File: src/rtl/keyboard_ctrl.sv
// PS/2 scan-code parser for game controls: held keys, jump charge, events.
// Decodes E0/F0 prefixes, tracks key levels and times the space-bar charge.
module keyboard_ctrl #(
    parameter int CHARGE_DIV  = 1_000_000,
    parameter int CHARGE_MAX  = 63,
    parameter int TIMEOUT_CYC = 2_000_000
) (
    input  logic       clk,
    input  logic       rst_n,
    input  logic       code_valid,
    input  logic [7:0] code_byte,
    output logic       key_left,
    output logic       key_right,
    output logic       key_space,
    output logic       key_esc,
    output logic       jump_press,
    output logic       jump_release,
    output logic       esc_press,
    output logic [5:0] jump_charge,
    output logic [5:0] jump_power
);

    localparam int PW = (CHARGE_DIV > 1) ? $clog2(CHARGE_DIV) : 1;
    localparam int TW = (TIMEOUT_CYC > 1) ? $clog2(TIMEOUT_CYC) : 1;
    localparam logic [PW-1:0] PRE_LAST = PW'(CHARGE_DIV - 1);
    localparam logic [TW-1:0] TO_LAST  = TW'(TIMEOUT_CYC - 1);
    localparam logic [5:0]    CMAX     = 6'(CHARGE_MAX);

    // held-bit indices
    localparam int L_ARW = 0;
    localparam int K_A   = 1;
    localparam int R_ARW = 2;
    localparam int K_D   = 3;
    localparam int K_SP  = 4;
    localparam int K_ESC = 5;

    typedef enum logic [1:0] {IDLE, EXT, BRK, EXT_BRK} state_t;

    state_t        state_q, state_d;
    logic [TW-1:0] tcnt_q;
    logic [PW-1:0] presc_q;
    logic [5:0]    held_q, held_d, hit;
    logic [5:0]    charge_q, power_q;
    logic          jp_q, jr_q, ep_q;
    logic          jp_d, jr_d, ep_d;
    logic          is_e0, is_f0, ext, brk, key_ev, mk, bk;
    logic          timeout, wrap;

    assign is_e0   = code_byte == 8'hE0;
    assign is_f0   = code_byte == 8'hF0;
    assign timeout = (state_q != IDLE) && (tcnt_q == TO_LAST);

    always_ff @(posedge clk or negedge rst_n) begin
        if (!rst_n) state_q <= IDLE;
        else        state_q <= state_d;
    end

    always_comb begin
        state_d = state_q;
        if (code_valid) begin
            unique case (state_q)
                IDLE:    state_d = is_e0 ? EXT : (is_f0 ? BRK : IDLE);
                EXT:     state_d = is_f0 ? EXT_BRK : (is_e0 ? EXT : IDLE);
                BRK:     state_d = is_e0 ? EXT_BRK : (is_f0 ? BRK : IDLE);
                EXT_BRK: state_d = (is_e0 || is_f0) ? EXT_BRK : IDLE;
            endcase
        end else if (timeout) begin
            state_d = IDLE;
        end
    end

    always_comb begin
        ext    = (state_q == EXT) || (state_q == EXT_BRK);
        brk    = (state_q == BRK) || (state_q == EXT_BRK);
        key_ev = code_valid && !is_e0 && !is_f0;
        mk     = key_ev && !brk;
        bk     = key_ev && brk;
        hit        = '0;
        hit[L_ARW] = ext  && (code_byte == 8'h6B);
        hit[K_A]   = !ext && (code_byte == 8'h1C);
        hit[R_ARW] = ext  && (code_byte == 8'h74);
        hit[K_D]   = !ext && (code_byte == 8'h23);
        hit[K_SP]  = !ext && (code_byte == 8'h29);
        hit[K_ESC] = !ext && (code_byte == 8'h76);
        held_d = held_q;
        if (mk) held_d = held_q | hit;
        if (bk) held_d = held_q & ~hit;
        jp_d = mk && hit[K_SP] && !held_q[K_SP];
        jr_d = bk && hit[K_SP] && held_q[K_SP];
        ep_d = mk && hit[K_ESC] && !held_q[K_ESC];
    end

    assign wrap = held_q[K_SP] && (presc_q == PRE_LAST);

    always_ff @(posedge clk or negedge rst_n) begin
        if (!rst_n) begin
            held_q   <= '0;
            jp_q     <= 1'b0;
            jr_q     <= 1'b0;
            ep_q     <= 1'b0;
            charge_q <= '0;
            power_q  <= '0;
            presc_q  <= '0;
            tcnt_q   <= '0;
        end else begin
            held_q <= held_d;
            jp_q   <= jp_d;
            jr_q   <= jr_d;
            ep_q   <= ep_d;
            if (code_valid || state_q == IDLE || tcnt_q == TO_LAST)
                tcnt_q <= '0;
            else
                tcnt_q <= tcnt_q + 1'b1;
            // power takes the pre-increment charge if a wrap coincides
            if (jp_d) begin
                charge_q <= '0;
                presc_q  <= '0;
            end else if (jr_d) begin
                power_q  <= charge_q;
                charge_q <= '0;
                presc_q  <= '0;
            end else if (held_q[K_SP]) begin
                presc_q <= wrap ? '0 : presc_q + 1'b1;
                if (wrap && charge_q < CMAX)
                    charge_q <= charge_q + 1'b1;
            end
        end
    end

    assign key_left     = held_q[L_ARW] | held_q[K_A];
    assign key_right    = held_q[R_ARW] | held_q[K_D];
    assign key_space    = held_q[K_SP];
    assign key_esc      = held_q[K_ESC];
    assign jump_press   = jp_q;
    assign jump_release = jr_q;
    assign esc_press    = ep_q;
    assign jump_charge  = charge_q;
    assign jump_power   = power_q;

endmodule

File: config.mk
export PLATFORM = asap7
export DESIGN_NAME = keyboard_ctrl
export DESIGN_NICKNAME = d
export VERILOG_FILES = /design/src/rtl/keyboard_ctrl.sv
export SDC_FILE = /design/constraint.sdc
export NUM_CORES = 1
export LEC_CHECK = 0
export BUFFER_PORTS_ARGS = -buffer_cell BUFx4_ASAP7_75t_R
export CAP_MARGIN = 25
export CELL_PAD_IN_SITES_DETAIL_PLACEMENT = 1
export CELL_PAD_IN_SITES_GLOBAL_PLACEMENT = 2
export CORE_MARGIN = 2
export CORE_UTILIZATION = 42
export CORNER = BC
export DETAILED_ROUTE_END_ITERATION = 7
export PLACE_DENSITY = 0.9
export SYNTH_ARGS = -nofsm -noshare
export SYNTH_HDL_FRONTEND = slang
export SYNTH_SLANG_ARGS = --single-unit
File: constraint.sdc
# times in ps, capacitances in fF
create_clock -name clk -period 315 [get_ports clk]
set_input_delay 47.25 -clock clk [delete_from_list [all_inputs] [get_ports clk]]
set_output_delay 47.25 -clock clk [all_outputs]
set_load 2 [all_outputs]
* Yosys cells after proc, flatten, opt, wreduce, memory -nomap -nowiden
Cells that the tools add are included.
** Word-level totals
- Register bits :: 64
- Input bits :: 11
- Output and inout bits :: 19
- Word-level logic and storage cells :: 90
** Operators by class
- Add/sub/neg operators :: 3
- $lt $le $gt $ge :: 1
- Eq/ne operators :: 13
- Mux-type cells :: 20
- Bitwise logic cells :: 6
- Reductions and logical operators :: 38
** Operators with widths (count)
- 20-bit two-way mux :: 4
- 6-bit two-way mux :: 6
- 8-bit by 7-bit equality test with 1-bit output, second input constant :: 3
- 21-bit by 1-bit adder with 21-bit output, second input constant :: 1
- 21-bit equality test, second input constant :: 1
- 21-bit two-way mux :: 1
- 20-bit by 1-bit adder with 20-bit output, second input constant :: 1
- 20-bit equality test, second input constant :: 1
- 1-bit logical AND :: 19
- 8-bit by 6-bit equality test with 1-bit output, second input constant :: 2
- 8-bit equality test, second input constant :: 2
- 2-bit two-way mux :: 7
- 8-bit by 5-bit equality test with 1-bit output, second input constant :: 1
- 2-bit one-hot mux with 4 select lines :: 1
- 6-bit by 1-bit adder with 6-bit output, second input constant :: 1
- 6-bit bitwise AND :: 1
- 1-bit zero test :: 6
- 6-bit less-than comparator, second input constant :: 1
- 6-bit inverter :: 1
- 6-bit OR :: 1
- 2-bit nonzero test :: 3
- 3-bit nonzero test :: 2
- 1-bit logical OR :: 5
- 2-bit equality test, second input constant :: 2
- 6 further kinds :: 8

* Depth between registers and ports, before layout
Gate-level depths: netlist of the first run.
- Word-level depth :: 9
- Gate-level depth with buffers :: 7
- Gate-level depth less buffers :: 5

* Least setup slack after synthesis of the first run
No wires, ideal clock.
- Kind :: reg2reg
- Start :: register tcnt_q[0]
- End :: register tcnt_q[19]
- Setup time :: 14.6 ps
- Arrival :: 216.4 ps
- Data required time :: 300.4 ps
- Path slack :: 84.0 ps
- Stages on the path, launching flop included :: 8
- Buffers on the path :: 2
- Period minus slack after synthesis :: 231.0 ps
- Cells stage by stage :: DFFASRHQNx1 > OR5x1 > BUFx3 > OR4x1 > BUFx3 > OR3x1 > XOR2x2 > AND2x2
** On the way
- Word-level cells in the longest chain between the ends :: 3
- Elaborated cells between the ends (all ways) :: 4
- Those cells by class :: add/sub: 1; eq/ne: 1; mux: 1; reduce/logical: 1
** Ends and longest elaborated chain
- start: declaration :: RTL line 40 : logic [TW-1:0] tcnt_q;
- start signal: assignment :: RTL line 113 : tcnt_q <= tcnt_q + 1'b1;
- parallel branches: the longest is 2 deep, another holds 21-bit by 1-bit adder with 21-bit output
- 21-bit two-way mux * :: RTL line 110 : if (code_valid || state_q == IDLE || tcnt_q == TO_LAST)
Every way passes the cells marked *.
A chain may end at the register's enable or synchronous reset.

* Worst setup path in the final report of the first run
Same ends and word-level chain as after synthesis.

==> impl_metrics.py, run 1 <==
metrics = {
    "outcome": {
        "status": "finished, final reports clean",
    },
    "timing": {
        "period_needed_ps": 253,
        "setup_viol": 0,
        "rsz0062_at_grt": "no",
        "period_share": 0.802,
        "fmax_mhz": 3960,
        "slew_headroom": 0.569,
        "hold_slack_ps": 17.5,
        "tns_ps": 0,
        "final-hold-violation-count": 0,
        "final-max-slew-violation-count": 0,
        "max_slew.worst_pin.slew_ps": 138,
        "finClkSkew_ps": 3.08,
    },
    "power": {
        "peakVddDrop_uv": 4720,
        "p_total_mw": 0.493,
        "power.density_nw_per_um2": 8520,
        "leakage_nw": 28.2,
    },
    "global_routing": {
        "gr-total-overflow": 0,
        "grt_pass1_wl_mm": 1.53,
        "track_usage": 0.0507,
        "grt_max_degree": 65,
        "grt_pass1_vias": 3219,
    },
    "final_layout": {
        "final_nets": 428,
        "regArea_um2": 24.3,
        "fill_cells": 752,
        "diodes": 0,
        "multi_input_area_um2": 22.3,
        "area_growth_pct": 17.2,
        "drive_above_1_share": 0.269,
    },
    "floorplanning": {
        "dieHeight_um": 14.8,
        "core_area_um2": 113,
        "ios": 30,
        "dieArea_um2": 220,
        "die_w_um": 14.8,
        "row_count": 39,
        "start_util": 0.436,
    },
    "clock_tree": {
        "ctsResizeCount": 0,
        "clk_pin_slew_ps": 14,
        "cts_max_level": 3,
        "clock_path_buffers": 2,
        "cts.sinks": 64,
        "cts_tree": "done",
        "numCtsBuffers": 9,
        "hold_buffers": 0,
        "ctsRootBufferMaster": "BUFx4",
        "postCtsSetupBuffers": 0,
        "clk_latency_ps": 46,
    },
    "drt": {
        "dr.pass1.iters": 3,
        "final_antenna_net_count": 0,
        "drt-m2-wl_um": 356,
        "dr_wl_m3_um": 473,
        "num_vias": 3403,
        "routed_wl_um": 906,
        "drt_iter0_markers": 88,
        "drc": 0,
        "wl_m4_um": 48,
        "wl_per_cell_um": 1.82,
        "top_layer": "M5",
        "vias_per_cell": 6.83,
    },
    "yosys": {
        "synth_cells": 326,
        "synthAdderAreaFrac": 0,
        "yosys.area_share.simple": 0.258,
        "yosysSeqAreaShare": 0.492,
        "avgSynthCellArea_um2": 0.151,
        "ys_warn_count": 1,
        "synth_comb_area_leader": "simple AND/OR/NAND/NOR gates",
        "synthXorXnorAreaFrac": 0.0228,
        "yosys.cell_types.count": 27,
        "syn_area_um2": 49.3,
        "ys_ff_latch": 64,
        "synth-compound-area-share": 0.171,
    },
    "setup_path": {
        "r2r-end": "tcnt_q[19]$_DFF_PN0_",
        "start_kind": "register",
        "crit_fanout": 9,
        "cp-end-kind": "register",
        "r2r_cells": 5,
        "cp.arrival_ps": 284,
        "crit_required_ps": 347,
        "reg2reg_slack_ps": 62,
        "timing.rr.start": "tcnt_q[0]$_DFF_PN0_",
        "crit_type": "register to register",
    },
    "placed_design": {
        "dp_hpwl_um": 659,
        "globalplace.congestion": 0.528,
        "io_buffer_count": 29,
    },
    "hold_path": {
        "hold_path_class": "input port to asynchronous set/reset pin",
    },
    "flow_run": {
        "cap_viol_max_count": 0,
    },
}
state kept, by name, summed over array words and instances, names as in the netlist:
signal        cells
state_q           2
tcnt_q           21
esc_press         1
jump_release      1
presc_q          20
held_q            6
jump_press        1
jump_charge       6
jump_power        6
cell usage after synthesis, drive strengths merged:
master	n	area, µm²
BUF	13	1.21
INV	35	1.53
OR4	15	1.53
TIEHI	1	0.0437
NAND2	21	1.84
OR2	12	1.05
AND4	7	0.714
NAND3	2	0.321
AND2	10	0.933
OAI21	27	3.15
OA31	1	0.219
NOR3	1	0.160
AND3	21	1.84
XNOR2	1	0.160
XOR2	6	0.962
OR3	18	1.57
AO31	2	0.467
DFFASRHQN	64	24.3
AND5	5	0.583
NOR2	9	0.787
OA21	16	1.63
AO21	6	0.525
OR5	12	1.40
OA211	21	2.45
layout by cell type (no fill, tap or decap):
cell          n
NOR3x1        1
AND2x4        1
AND2x2        9
OA31x2        1
BUFx6f        1
OA211x2      21
AO31x2        2
XOR2x2        6
AND5x1        5
OR5x1        12
AND3x1       21
DFFASRHQNx1  64
AND4x1        7
NAND2x1      21
AO21x1        6
XNOR2x2       1
NOR2x1        9
NAND3x1       2
BUFx2         3
OR3x1        18
BUFx4        38
BUFx8         1
OA21x2       16
OAI21x1      27
INVx1        35
TIEHIx1      64
OR4x1        15
OR2x2        12
BUFx12        1
metal layers:
metal / up-vias / track usage
M7: - / 0
M1: 1282 / -
M5: 0 / 0.0166
M2: 1939 / 0.112
M6: 0 / 0
M3: 147 / 0.102
M4: 35 / 0.0157
logic make-up after synthesis:
group | after synthesis
other | 1
xor gates and xnor gates | 7
and+or+nand+nor | 133
buffers and inverters | 48
AOI/OAI and AO/OA | 73
DFF | 64
worst max path at each step:
stage / startpoint / endpoint / slack [ps] / depth (start not counted)
after floorplan: tcnt_q[0]$_DFF_PN0_ / tcnt_q[19]$_DFF_PN0_ / 84 / 7
after global routing: tcnt_q[0]$_DFF_PN0_ / tcnt_q[19]$_DFF_PN0_ / 56 / 5
after global placement: tcnt_q[0]$_DFF_PN0_ / tcnt_q[19]$_DFF_PN0_ / 68 / 5
final: tcnt_q[0]$_DFF_PN0_ / tcnt_q[19]$_DFF_PN0_ / 62 / 5
after detailed placement: tcnt_q[0]$_DFF_PN0_ / tcnt_q[19]$_DFF_PN0_ / 65 / 5
after CTS: tcnt_q[0]$_DFF_PN0_ / tcnt_q[19]$_DFF_PN0_ / 63 / 5
power breakdown:
| part | internal, mW | switching [mW] |
|---|---|---|
| clock | 0.115 | 0.101 |
| combinational | 0.0272 | 0.0348 |
| sequential | 0.202 | 0.0122 |
stage by stage:
stage	instance area, µm²	instances	setup slack, ps	util
floorplan	52.1	389	84.0	-
global placement	56.3	484	68.1	0.497
detailed placement	56.3	484	64.7	0.497
CTS	57.8	498	63.5	0.511
global route	57.8	498	56.3	0.511
finish	57.8	498	62.5	0.511
worst max-delay path, stage by stage, from the launching register on:
cell,delay [ps]
DFFASRHQNx1,54
OR5x1,55
OR4x1,50
OR3x1,36
XOR2x2,28
AND2x2,14
cell type report:
type / instances / share of cell area
inverter: 35 / 0.0265
tie: 64 / 0.0484
clock buffer: 14 / 0.0267
sequential: 64 / 0.420
timing repair buffer: 30 / 0.0537
tap: 78 / 0.0393
multi-input combinational: 213 / 0.386
No activity file was read; power rests on OpenSTA's default activity.
==> inputs of run 2 (changes only) <==
clock period = 260 ps   (was 315 ps; I/O delays follow)
==> impl_metrics.py, run 2 (synthesis gave the netlist of run 1 again) <==
metrics = {
    "outcome": {
        "status": "finished, final reports clean",
    },
    "timing": {
        "rsz0062_at_grt": "no",
        "max_slew.worst_pin.slew_ps": 148,
        "finClkSkew_ps": 3.08,
        "final-max-slew-violation-count": 0,
        "fmax_mhz": 4200,
        "slew_headroom": 0.537,
        "final-hold-violation-count": 0,
        "tns_ps": 0,
        "period_needed_ps": 238,
        "period_share": 0.916,
        "setup_viol": 0,
    },
    "final_layout": {
        "top_regs": "tcnt_q x21, presc_q x20",
        "final_nets": 435,
        "drive_above_1_share": 0.284,
        "multi_input_area_um2": 22.3,
        "final_cells": 507,
        "fill_cells": 750,
        "largest_reg_flops": 21,
        "diodes": 0,
        "regArea_um2": 24.3,
        "area_growth_pct": 18.9,
        "final_cell_mix": "DFFASRHQNx1 (64), TIEHIx1 (64), BUFx4 (38)",
        "top_register": "tcnt_q",
    },
    "setup_path": {
        "start_kind": "register",
        "crit_required_ps": 293,
        "cp-end-kind": "register",
        "crit_fanout": 13,
        "slowest_stage": "OR5x1",
        "worst_path_most_repeated_cell": "OR5x1",
        "path_cells": "OR5x1 -> OR5x1 -> OR5x1 -> OAI21x1 -> OA211x2",
        "crit_type": "register to register",
        "cp.arrival_ps": 272,
        "critPathTopFamily": "simple AND/OR/NAND/NOR gates",
        "critical_path_buf_inv_count": 0,
        "cp_slowest_stage_delay_ps": 60,
    },
    "global_routing": {
        "track_usage": 0.0525,
        "gr-total-overflow": 0,
        "grt_max_degree": 65,
        "grt_pass1_vias": 3204,
        "grt_pass1_wl_mm": 1.55,
    },
    "drt": {
        "dr.pass1.iters": 2,
        "vias_per_cell": 6.63,
        "num_vias": 3361,
        "final_antenna_net_count": 0,
        "routed_wl_um": 926,
        "wl_per_cell_um": 1.83,
        "drc": 0,
        "drt_iter0_markers": 139,
    },
    "placed_design": {
        "place_inst": 491,
        "globalplace.congestion": 0.511,
        "io_buffer_count": 29,
        "dp_hpwl_um": 687,
    },
    "floorplanning": {
        "start_util": 0.436,
        "die_w_um": 14.8,
        "dieArea_um2": 220,
        "core_area_um2": 113,
        "dieHeight_um": 14.8,
        "row_count": 39,
        "ios": 30,
    },
    "clock_tree": {
        "cts.sinks": 64,
        "ctsRootBufferMaster": "BUFx4",
        "cts_max_level": 3,
        "numCtsBuffers": 9,
        "clock_path_buffers": 2,
        "ctsResizeCount": 0,
        "hold_buffers": 0,
        "postCtsSetupBuffers": 0,
        "cts_tree": "done",
        "clk_pin_slew_ps": 17,
        "clk_latency_ps": 47,
    },
    "power": {
        "peakVddDrop_uv": 4430,
        "power.density_nw_per_um2": 10600,
        "leakage_nw": 29.4,
    },
    "flow_run": {
        "cap_viol_max_count": 0,
    },
    "hold_path": {
        "hold_path_class": "input port to asynchronous set/reset pin",
    },
}
-- run 2: metrics by stage --
step	worst slack (ps)	power, mW	utilization	hold WS [ps]	cell area (µm²)
2_1_floorplan	29.0	0.319	-	22.1	52.1
4_1_cts	24.0	0.624	0.518	15.2	58.7
3_3_place_gp	28.4	0.346	0.503	45.5	56.9
5_1_grt	14.9	0.643	0.518	12.8	58.7
6_report	21.8	0.620	0.518	8.10	58.7
3_5_place_dp	27.3	0.347	0.503	46.2	56.9
-- run 2: per-layer routing --
| layer | global-route usage | vias to the layer above | wire (µm) |
|---|---|---|---|
| M7 | 0 | - | 0 |
| M6 | 0 | 0 | 0 |
| M5 | 0.0175 | 0 | 30 |
| M4 | 0.0171 | 35 | 57 |
| M3 | 0.106 | 136 | 480 |
| M2 | 0.115 | 1892 | 358 |
| M1 | - | 1298 | - |
-- run 2: worst paths after layout --
path                                           end  cells after the start                    from  slack (ps)
setup / recovery           presc_q[18]$_DFFE_PN0P_                      5  presc_q[1]$_DFFE_PN0P_          22
min in group clk             held_q[0]$_DFFE_PN0P_                      3            code_byte[1]          24
setup reg to reg           presc_q[18]$_DFFE_PN0P_                      5  presc_q[1]$_DFFE_PN0P_          22
max in group asynchronous     tcnt_q[16]$_DFF_PN0_                      1                   rst_n         212
hold / removal              presc_q[9]$_DFFE_PN0P_                      1                   rst_n           8
hold reg to reg                esc_press$_DFF_PN0_                      1   held_q[5]$_DFFE_PN0P_          46
-- run 2: layout make-up --
class / count / share of cell area
multi-input combinational: 213 / 0.380
sequential: 64 / 0.414
clock inverter: 4 / 0.00547
tap: 78 / 0.0388
tie: 64 / 0.0477
clock buffer: 12 / 0.0239
inverter: 35 / 0.0261
timing repair buffer: 37 / 0.0644
-- run 2: worst register-to-register path: stages (launching register included) --
cell and delay (ps):
DFFASRHQNx1 52, OR5x1 37, OR5x1 60, OR5x1 45, OAI21x1 10, OA211x2 20
-- run 2: power breakdown --
part | total (mW) | switching [mW] | internal (mW) | leakage [nW]
combinational | 0.0843 | 0.0465 | 0.0377 | 21.4
sequential | 0.256 | 0.0112 | 0.245 | 6.74
clock | 0.280 | 0.141 | 0.139 | 1.34
total | 0.620 | 0.199 | 0.421 | 29.4
==> inputs of run 3 (changes only) <==
PLACE_DENSITY = 0.79   (was 0.9)
==> impl_metrics.py, run 3 (synthesis gave the netlist of run 1 again) <==
metrics = {
    "outcome": {
        "status": "finished, final reports clean",
    },
    "global_routing": {
        "grt_pass1_wl_mm": 1.53,
        "grt_pass1_vias": 3149,
        "gr-total-overflow": 0,
        "track_usage": 0.0513,
        "grt_max_degree": 65,
    },
    "timing": {
        "finClkSkew_ps": 2.57,
        "fmax_mhz": 4210,
        "max_slew.worst_pin.slew_ps": 149,
        "slew_headroom": 0.536,
        "setup_viol": 0,
        "tns_ps": 0,
        "period_share": 0.913,
        "period_needed_ps": 237,
        "final-max-slew-violation-count": 0,
        "rsz0062_at_grt": "no",
        "final-hold-violation-count": 0,
    },
    "placed_design": {
        "globalplace.congestion": 0.529,
        "io_buffer_count": 29,
        "dp_hpwl_um": 667,
    },
    "power": {
        "p_int_mw": 0.433,
        "p_comb_frac": 0.135,
        "peakVddDrop_uv": 5670,
        "clockPowerShare": 0.454,
        "p_total_mw": 0.624,
        "pwr-share-seq": 0.411,
        "power.density_nw_per_um2": 10600,
        "switching_power_mw": 0.191,
        "leakage_nw": 29.5,
        "switching_share": 0.306,
    },
    "clock_tree": {
        "ctsRootBufferMaster": "BUFx4",
        "postCtsSetupBuffers": 0,
        "clock_path_buffers": 2,
        "ctsResizeCount": 0,
        "hold_buffers": 0,
        "cts_tree": "done",
        "cts_max_level": 3,
        "cts.sinks": 64,
        "numCtsBuffers": 9,
        "clk_latency_ps": 45,
        "clk_pin_slew_ps": 16,
    },
    "floorplanning": {
        "dieHeight_um": 14.8,
        "core_area_um2": 113,
        "dieArea_um2": 220,
        "start_util": 0.436,
        "ios": 30,
        "die_w_um": 14.8,
        "row_count": 39,
    },
    "final_layout": {
        "diodes": 0,
        "drive_above_1_share": 0.284,
        "largest_reg_flops": 21,
        "top_register": "tcnt_q",
        "top_regs": "tcnt_q x21, presc_q x20",
        "area_growth_pct": 18.9,
        "fill_cells": 756,
        "final_nets": 436,
        "final_cell_mix": "DFFASRHQNx1 (64), TIEHIx1 (64), BUFx4 (38)",
    },
    "setup_path": {
        "cp.arrival_ps": 269,
        "crit_required_ps": 292,
        "start_kind": "register",
        "cp-end-kind": "register",
        "crit_type": "register to register",
        "timing.rr.start": "presc_q[1]$_DFFE_PN0P_",
        "crit_fanout": 13,
        "crit_start": "presc_q[1]$_DFFE_PN0P_",
    },
    "drt": {
        "vias_per_cell": 6.68,
        "drc": 0,
        "final_antenna_net_count": 0,
        "drt_iter0_markers": 64,
        "num_vias": 3385,
        "wl_per_cell_um": 1.82,
        "routed_wl_um": 922,
        "dr.pass1.iters": 3,
    },
    "flow_run": {
        "cap_viol_max_count": 0,
    },
    "hold_path": {
        "hold_path_class": "input port to asynchronous set/reset pin",
    },
}
-- run 3: critical path: stages, from the launching register on --
cell and delay (ps):
DFFASRHQNx1 52, OR5x1 36, OR5x1 61, OR5x1 43, OAI21x1 10, OA211x2 20
-- run 3: power groups by stage --
stage                     clock, mW  sequential (mW)  combinational (mW)
after global routing          0.299            0.257              0.0888
after detailed placement          0            0.263              0.0838
after global placement            0            0.262              0.0832
after floorplan                   0            0.264              0.0550
after CTS                     0.289            0.256              0.0842
final                         0.284            0.256              0.0842
-- run 3: final timing paths --
| kind | endpoint | slack, ps | cells past startpoint |
|---|---|---|---|
| max reg2reg | presc_q[18]$_DFFE_PN0P_ | 23 | 5 |
| min in group clk | held_q[0]$_DFFE_PN0P_ | 24 | 3 |
| min | presc_q[3]$_DFFE_PN0P_ | 4 | 1 |
| max in group asynchronous | tcnt_q[0]$_DFF_PN0_ | 210 | 1 |
| min reg2reg | esc_press$_DFF_PN0_ | 47 | 1 |
| max | presc_q[18]$_DFFE_PN0P_ | 23 | 5 |
-- run 3: layout make-up --
cell class	count	area, µm²	area share
Inverter	35	1.53	0.0261
Multi-Input combinational cell	213	22.3	0.380
Tie cell	64	2.80	0.0477
Clock buffer	13	1.57	0.0268
Clock inverter	2	0.146	0.00248
Sequential cell	64	24.3	0.413
Tap cell	78	2.27	0.0388
Timing Repair Buffer	38	3.81	0.0648
-- run 3: per-layer routing --
metal / up-vias / track usage / wire length [µm]
M7: - / 0 / 0
M2: 1938 / 0.119 / 403
M4: 34 / 0.0140 / 46
M6: 0 / 0 / 0
M5: 0 / 0.0179 / 23
M3: 114 / 0.0992 / 448
M1: 1299 / - / -
-- run 3: per-stage QoR --
stage | std cells | setup slack [ps] | util | hold WS [ps] | cell area [µm²]
finish | 507 | 22.7 | 0.519 | 3.56 | 58.7
CTS | 507 | 24.1 | 0.519 | 13.7 | 58.7
floorplan | 389 | 29.0 | - | 22.1 | 52.1
detailed placement | 492 | 27.6 | 0.503 | 46.6 | 57.0
global placement | 492 | 29.4 | 0.503 | 46.0 | 57.0
global route | 507 | 17.2 | 0.519 | 6.99 | 58.7
